--- src/rtl/slc3_btn_pkg.sv ---
// Shared constants, channel indices and event types for the SLC-3 pushbutton conditioner.
package slc3_btn_pkg;

  localparam int unsigned DEBOUNCE_CYCLES_DEF = 500000;   // 10 ms at 50 MHz
  localparam int unsigned REPEAT_CYCLES_DEF   = 12500000; // 250 ms at 50 MHz

  localparam int unsigned BTN_RUN      = 0;
  localparam int unsigned BTN_CONTINUE = 1;

  typedef enum logic {
    BTN_RELEASED = 1'b0,
    BTN_PRESSED  = 1'b1
  } btn_state_t;

  // "release" is a reserved word, hence the suffixed field name.
  typedef struct packed {
    logic level;
    logic press;
    logic release_pulse;
  } btn_evt_t;

endpackage

--- src/rtl/slc3_button_conditioner_if.sv ---
// Board-side pushbutton bundle: raw active-low buttons in, conditioned level/pulses out.
interface slc3_button_conditioner_if #(
  parameter int unsigned N_BTN = 2
);

  logic [N_BTN-1:0] btn_n_i;
  logic [N_BTN-1:0] btn_level_o;
  logic [N_BTN-1:0] btn_press_o;
  logic [N_BTN-1:0] btn_release_o;

  modport master (
    output btn_n_i,
    input  btn_level_o,
    input  btn_press_o,
    input  btn_release_o
  );

  modport slave (
    input  btn_n_i,
    output btn_level_o,
    output btn_press_o,
    output btn_release_o
  );

endinterface

--- src/rtl/btn_debounce_chan.sv ---
// One button channel: 2-flop synchronizer, stability counter, registered press/release pulses.
// Auto-repeat is compiled in only when BTNCOND_AUTOREPEAT_EN is defined.
module btn_debounce_chan
  import slc3_btn_pkg::*;
#(
  parameter int unsigned DEBOUNCE_CYCLES = DEBOUNCE_CYCLES_DEF,
  parameter int unsigned REPEAT_CYCLES   = REPEAT_CYCLES_DEF
) (
  input  logic     clk,
  input  logic     rst_n,
  input  logic     btn_n,
  output btn_evt_t evt
);

  localparam int unsigned     CW       = $clog2(DEBOUNCE_CYCLES + 1);
  localparam logic [CW-1:0]   CNT_LAST = CW'(DEBOUNCE_CYCLES - 1);

  if (DEBOUNCE_CYCLES < 1 || REPEAT_CYCLES < 1) begin : g_param_check
    $error("btn_debounce_chan: DEBOUNCE_CYCLES and REPEAT_CYCLES must be >= 1");
  end

  logic          sync1, sync2;
  btn_state_t    state, state_nxt;
  logic [CW-1:0] cnt, cnt_nxt;
  logic          press_nxt, release_nxt, press_d;
  logic          press_q, release_q;
  logic          sync_pressed;

  assign sync_pressed = ~sync2;

  always_ff @(posedge clk or negedge rst_n) begin
    if (!rst_n) begin
      sync1     <= 1'b1;
      sync2     <= 1'b1;
      state     <= BTN_RELEASED;
      cnt       <= '0;
      press_q   <= 1'b0;
      release_q <= 1'b0;
    end else begin
      sync1     <= btn_n;
      sync2     <= sync1;
      state     <= state_nxt;
      cnt       <= cnt_nxt;
      press_q   <= press_d;
      release_q <= release_nxt;
    end
  end

  always_comb begin
    state_nxt   = state;
    cnt_nxt     = cnt;
    press_nxt   = 1'b0;
    release_nxt = 1'b0;
    if (sync_pressed == (state == BTN_PRESSED)) begin
      cnt_nxt = '0;
    end else if (cnt == CNT_LAST) begin
      cnt_nxt = '0;
      if (state == BTN_PRESSED) begin
        state_nxt   = BTN_RELEASED;
        release_nxt = 1'b1;
      end else begin
        state_nxt = BTN_PRESSED;
        press_nxt = 1'b1;
      end
    end else begin
      cnt_nxt = cnt + CW'(1);
    end
  end

`ifdef BTNCOND_AUTOREPEAT_EN
  localparam int unsigned   RW       = $clog2(REPEAT_CYCLES + 1);
  localparam logic [RW-1:0] RPT_LAST = RW'(REPEAT_CYCLES - 1);

  logic [RW-1:0] rpt, rpt_nxt;
  logic          rpt_fire;

  always_ff @(posedge clk or negedge rst_n) begin
    if (!rst_n) rpt <= '0;
    else        rpt <= rpt_nxt;
  end

  // Counter only runs across edges where the button was already held and stays held,
  // so the accepted press itself restarts it and a release clears it.
  always_comb begin
    rpt_nxt  = '0;
    rpt_fire = 1'b0;
    if (state == BTN_PRESSED && state_nxt == BTN_PRESSED) begin
      if (rpt == RPT_LAST) begin
        rpt_fire = 1'b1;
      end else begin
        rpt_nxt = rpt + RW'(1);
      end
    end
  end

  assign press_d = press_nxt | rpt_fire;
`else
  assign press_d = press_nxt;
`endif

  assign evt.level         = (state == BTN_PRESSED);
  assign evt.press         = press_q;
  assign evt.release_pulse = release_q;

endmodule

--- src/rtl/slc3_button_conditioner.sv ---
// Conditions the raw DE10-Lite Run/Continue pushbuttons for the SLC-3 top level.
// Optional auto-repeat via BTNCOND_AUTOREPEAT_EN (see btn_debounce_chan).
module slc3_button_conditioner
  import slc3_btn_pkg::*;
#(
  parameter int unsigned N_BTN           = 2,
  parameter int unsigned DEBOUNCE_CYCLES = DEBOUNCE_CYCLES_DEF,
  parameter int unsigned REPEAT_CYCLES   = REPEAT_CYCLES_DEF
) (
  input  logic                       Clk,
  input  logic                       Reset_n,
  slc3_button_conditioner_if.slave   btn
);

  btn_evt_t evt [N_BTN];

  for (genvar i = 0; i < N_BTN; i++) begin : g_chan
    btn_debounce_chan #(
      .DEBOUNCE_CYCLES (DEBOUNCE_CYCLES),
      .REPEAT_CYCLES   (REPEAT_CYCLES)
    ) u_chan (
      .clk   (Clk),
      .rst_n (Reset_n),
      .btn_n (btn.btn_n_i[i]),
      .evt   (evt[i])
    );

    assign btn.btn_level_o[i]   = evt[i].level;
    assign btn.btn_press_o[i]   = evt[i].press;
    assign btn.btn_release_o[i] = evt[i].release_pulse;
  end

endmodule

--- src/flat_wrapper.sv ---
// flat-port wrapper written by rule: the top's interface ports become plain ports
module slc3_button_conditioner_flat import slc3_btn_pkg::*;
#(
  parameter int unsigned N_BTN           = 2,
  parameter int unsigned DEBOUNCE_CYCLES = DEBOUNCE_CYCLES_DEF,
  parameter int unsigned REPEAT_CYCLES   = REPEAT_CYCLES_DEF
)
  (Clk, Reset_n, btn_btn_n_i, btn_btn_level_o, btn_btn_press_o, btn_btn_release_o);
  slc3_button_conditioner_if #(.N_BTN(N_BTN)) btn_i ();
  input  logic Clk;
  input  logic Reset_n;
  input wire logic [$bits(btn_i.btn_n_i)-1:0] btn_btn_n_i;
  output wire logic [$bits(btn_i.btn_level_o)-1:0] btn_btn_level_o;
  output wire logic [$bits(btn_i.btn_press_o)-1:0] btn_btn_press_o;
  output wire logic [$bits(btn_i.btn_release_o)-1:0] btn_btn_release_o;
  assign btn_i.btn_n_i = btn_btn_n_i;
  assign btn_btn_level_o = btn_i.btn_level_o;
  assign btn_btn_press_o = btn_i.btn_press_o;
  assign btn_btn_release_o = btn_i.btn_release_o;
  slc3_button_conditioner #(.N_BTN(N_BTN), .DEBOUNCE_CYCLES(DEBOUNCE_CYCLES), .REPEAT_CYCLES(REPEAT_CYCLES)) u_core (.Clk(Clk), .Reset_n(Reset_n), .btn(btn_i));
endmodule
--- config.mk ---
export PLATFORM = asap7
export DESIGN_NAME = slc3_button_conditioner_flat
export DESIGN_NICKNAME = d
export VERILOG_FILES = /design/src/rtl/slc3_btn_pkg.sv /design/src/rtl/slc3_button_conditioner_if.sv /design/src/rtl/btn_debounce_chan.sv /design/src/rtl/slc3_button_conditioner.sv /design/src/flat_wrapper.sv
export SDC_FILE = /design/constraint.sdc
export NUM_CORES = 1
export LEC_CHECK = 0
export CORE_ASPECT_RATIO = 0.6
export CORE_UTILIZATION = 60
export CORNER = WC
export CTS_CLUSTER_SIZE = 14
export DETAILED_ROUTE_END_ITERATION = 16
export DONT_BUFFER_PORTS = 1
export PLACE_DENSITY = 0.78
export SETUP_SLACK_MARGIN = 15.0
export SLEW_MARGIN = 25
export SYNTH_ARGS = -nofsm -noshare
export SYNTH_HDL_FRONTEND = slang
export SYNTH_HIERARCHICAL = 1
export SYNTH_MINIMUM_KEEP_SIZE = 0
export SYNTH_SLANG_ARGS = --single-unit
--- constraint.sdc ---
# times in ps, capacitances in fF
create_clock -name Clk -period 533 [get_ports Clk]
set_input_delay 0 -clock Clk [delete_from_list [all_inputs] [get_ports Clk]]
set_output_delay 0 -clock Clk [all_outputs]
set_load 1 [all_outputs]
# Word level (Yosys, flattened, before mapping)
# Index checks and enable logic that the tools add are counted.
# W data, S select, Z words.
# op_classes
addsub	2
eq_ne	4
mux	16
n_bitwise	4
n_reduce_logical	2
# ops
operator	n
$mux W19	4
$add A19 B1 Y19 const B	2
$eq A19 B19 Y1 const B	2
$mux W1	12
$not A1 Y1	4
$reduce_and A2 Y1	2
$eq A1 B1 Y1	2
# totals
register_bits	48
in_bits	4
out_inout_bits	6
word_cells	40

# Logic depth before layout (Yosys ltp)
# depth
ltp_word	4
mapped_depth	6
ltp_nobuf	5

# Modules after synthesis
# The synthesis kept the hierarchy.
# by_module_without_submodules
mod	instances	cells_per_inst	area_per_inst_um2	seq_area_each_um2
btn_debounce_chan	2	106	16.854	9.098

# Worst setup path before layout
# OpenSTA, ideal clock, no wires.
# synth_path
path_kind	register to register
start	reg u_core.g_chan[0].u_chan.cnt[1]
end	reg u_core.g_chan[0].u_chan.cnt[18]
setup_time_ps	33.3
t_arrival_ps	438.0
t_required_ps	499.7
path_slack_ps	61.7
path_stages_with_launch	7
path_buffers	1
period_less_slack_ps	471.3
path_cell_list	DFFASRHQNx1 -> OR5x1 -> BUFx6f -> OR4x2 -> OR5x1 -> XNOR2x1 -> AND2x4
# synth_between
elab_chain_len	3
word_cells_on_any_way	4
cone_classes	1 x add/sub; 1 x eq/ne; 2 x mux
# synth_rtl
item	line_no	rtl
start: declaration	btn_debounce_chan.sv:24	logic [CW-1:0] cnt, cnt_nxt;
start signal: assignment	btn_debounce_chan.sv:43	cnt <= cnt_nxt;
$add A19 B1 Y19 or $eq A19 B19 Y1 (tied branches)	btn_debounce_chan.sv:66, btn_debounce_chan.sv:56	
$mux W19 (*)	btn_debounce_chan.sv:56	end else if (cnt == CNT_LAST) begin
$mux W19 (*)	btn_debounce_chan.sv:54	if (sync_pressed == (state == BTN_PRESSED)) begin
net u_core.g_chan[0].u_chan.cnt_nxt[18]	btn_debounce_chan.sv:24	
# Mark *: on every way through the listed nets, which the timed path passes. The rest lies on a longest branch.
# A chain may end at the register's enable or synchronous reset.

# Final worst setup path
# layout_path
start	reg u_core.g_chan[1].u_chan.cnt[8]
end	reg u_core.g_chan[1].u_chan.cnt[18]
# layout_between
elab_chain_len	3
word_cells_on_any_way	4
cone_classes	1 x add/sub; 1 x eq/ne; 2 x mux
# layout_rtl
item	line_no
start: declaration	btn_debounce_chan.sv:24
start signal: assignment	btn_debounce_chan.sv:43
$add A19 B1 Y19 or $eq A19 B19 Y1 (tied branches)	btn_debounce_chan.sv:66, btn_debounce_chan.sv:56
$mux W19 (*)	btn_debounce_chan.sv:56
$mux W19 (*)	btn_debounce_chan.sv:54
net u_core.g_chan[1].u_chan.cnt_nxt[18]	btn_debounce_chan.sv:24
# Marks and branches as above.

==> metrics.cfg <==
[run_status]
status = completed

[layout]
final_nets = 274
fin_area_sq_um = 38.10
layout_common_cells = 48 x DFFASRHQNx1, 48 x TIEHIx1, 28 x AND3x1, 26 x NAND2x1, 20 x BUFx2
layoutNonFillerInstCount = 313
antennaDiodeCount = 0
area_growth_pct = 13.02
drive_above_1_share = 0.2325

[logic_synthesis]
postSynthCellCount = 212
synthSimpleGateAreaFrac = 0.3244
ys_warn_count = 35
yosysSeqAreaShare = 0.5398
synth_area_leaders = DFFASRHQNx1 54%, AND3x1 7.3%, NAND2x1 6.7%
ys_types = 24
synth_xor_xnor_area_share = 0.04844
postSynth.asyncResetShare = 1.000
synth_compound_area_frac = 0.03374
synth.avg_cell_area_sq_um = 0.1590
netlist_area_sq_um = 33.71
synth_top_area_frac = 0.5398
yosysTopAreaCell = DFFASRHQNx1
synth_comb_area_leader = simple AND/OR/NAND/NOR gates
synthFlopType = DFFASRHQNx1
synth_adder_area_share = 0
ys_ff_latch = 48

[placed_design]
post_dp_cell_area_sq_um = 36.07
dp.cells = 290
dpl.hpwl_um = 358.9
dp_slack_ps = 79.60
portBuffers = 0
finalWeightedCongestion = 0.5499

[timing]
finalHoldViolations = 0
worst_slack_ps = 65.34
slew_violations = 0
setup_tns_ps = 0
rsz0062_at_grt = no
whs_ps = 9.237
fmax_ghz = 2.138
min_period_ps = 467.7
slew_headroom = 0.6870
fin_crit_sh = 0.8774
setup_viol = 0
final.setup_skew_ps = 10.38
worst_pin_slew_ps = 100.2

[setup_path]
crit_chain = OR5x1, OR4x2, OR5x1, XNOR2x1, AND2x4
cp_common_cell = OR5x1
crit_path_top_delay_cell = DFFASRHQNx1
rrSetupSlack_ps = 65
critPathArrivalTime_ps = 528
worst_setup_path_end_kind = flop
path_class = flop to flop
critPathBufInv = 0
path_delay_family = simple AND/OR/NAND/NOR gates
cp-start-kind = flop
cpPeakStageDelay_ps = 128
cp_max_fo = 5
crit_required_ps = 593

[detailed_routing]
first_pass_iters = 4
post_drt_wl_per_cell_um = 1.633
via_per_inst = 6.633
drt_iter0_markers = 88
drc_errors = 0
vias = 2076
antenna_left = 0
wl_um = 511

[floorplanning]
io_pins = 10
num_rows = 21
start_util = 0.6185
die-area_sq_um = 91.14
fp.coreArea_sq_um = 54.50
die_h_um = 7.806
die_w_um = 11.68

[hold_path]
hp-class = input pin to flop

[grt]
track_usage = 0.07380
grt-ovfl-total = 0
first_global_vias = 1807
grt_max_degree = 49
grt_pass1_wl_um = 851

[power_and_ir_drop]
powerDensity_mw_per_mm2 = 2673
p_leak_nw = 348.5
vdd_drop_max_v = 0.001498

[clock_tree]
cts_root_buffer = BUFx2
holdBufCountCts = 15
clock_latency_ps = 85
cts_sinks = 48
clk_pin_slew_worst_paths_ps = 68
h-tree-depth = 2
postCtsSetupRepairBufs = 0
numCtsBuffers = 5
cts_max_path_buffers = 2
cts_tree = built

[run]
maxCapViolations = 0

-- routing by layer --
metal  routed length [um]  GRT usage  part of all wire
M7                      0          0                 0
M6                      0          0                 0
M5                      7    0.01404             0.014
M4                     63    0.02233              0.12
M3                    235     0.1337              0.46
M2                    205     0.1948              0.40
-- area by class of cell --
class / instances / area, sq um
Inverter: 16 / 0.6998
Fill cell: 286 / 16.40
Multi-Input combinational cell: 134 / 13.71
Tap cell: 42 / 1.225
Tie cell: 48 / 2.100
Sequential cell: 48 / 18.20
Timing Repair Buffer: 17 / 1.443
Clock inverter: 2 / 0.1604
Clock buffer: 6 / 0.5686
-- worst register-to-register path, stage delays in order, from the launching register on --
cell and delay, ps:
DFFASRHQNx1 128, OR5x1 86, OR4x2 84, OR5x1 90, XNOR2x1 26, AND2x4 31
-- cells in the mapped netlist, drive strengths merged, types with 6 or more instances --
library cell and instances:
BUF 12, AND3 28, OR5 6, AND2 10, OR2 12, OR4 8
OAI21 6, DFFASRHQN 48, INV 16, NAND2 26, XNOR2 6, OR3 14
-- final timing paths --
kind / startpoint / end / cells past startpoint
worst max-delay path: u_core/g_chan[1].u_chan/cnt[8] / u_core/g_chan[1].u_chan/cnt[18] / 5
worst min-delay path: btn_btn_n_i[1] / u_core/g_chan[1].u_chan/sync1 / 5
worst max register to register: u_core/g_chan[1].u_chan/cnt[8] / u_core/g_chan[1].u_chan/cnt[18] / 5
worst min register to register: u_core/g_chan[1].u_chan/sync1 / u_core/g_chan[1].u_chan/sync2 / 1
max in group asynchronous: Reset_n / u_core/g_chan[0].u_chan/sync1 / 5
min in group asynchronous: Reset_n / u_core/g_chan[1].u_chan/cnt[7] / 5
-- cells by family after synthesis --
family          after synthesis
buf+inv                      28
xor+xnor                     10
other cells                   2
simple gates                114
flops                        48
compound gates               10
-- metrics by stage --
step,power (W),util
final,0.0001018,0.6990
after global placement,0.00005807,0.6619
after detailed placement,0.00005814,0.6619
after floorplan,0.00005776,-
after CTS,0.0001023,0.6990
after global routing,0.0001057,0.6990
-- report_power, final --
part | leakage [nW] | internal, W | switching [W]
sequential | 90.4 | 0.0000491 | 0.00000148
clock | 11.4 | 0.0000153 | 0.0000265
combinational | 247 | 0.00000350 | 0.00000563
-- flip-flops by register name, indices dropped and copies added (netlist names) --
| name | cells |
|---|---|
| u_core/g_chan.u_chan/sync1 | 2 |
| u_core/g_chan.u_chan/state | 2 |
| u_core/g_chan.u_chan/sync2 | 2 |
| u_core/g_chan.u_chan/release_q | 2 |
| u_core/g_chan.u_chan/cnt | 38 |
| u_core/g_chan.u_chan/press_q | 2 |
No activity file was read; power rests on OpenSTA's default activity.
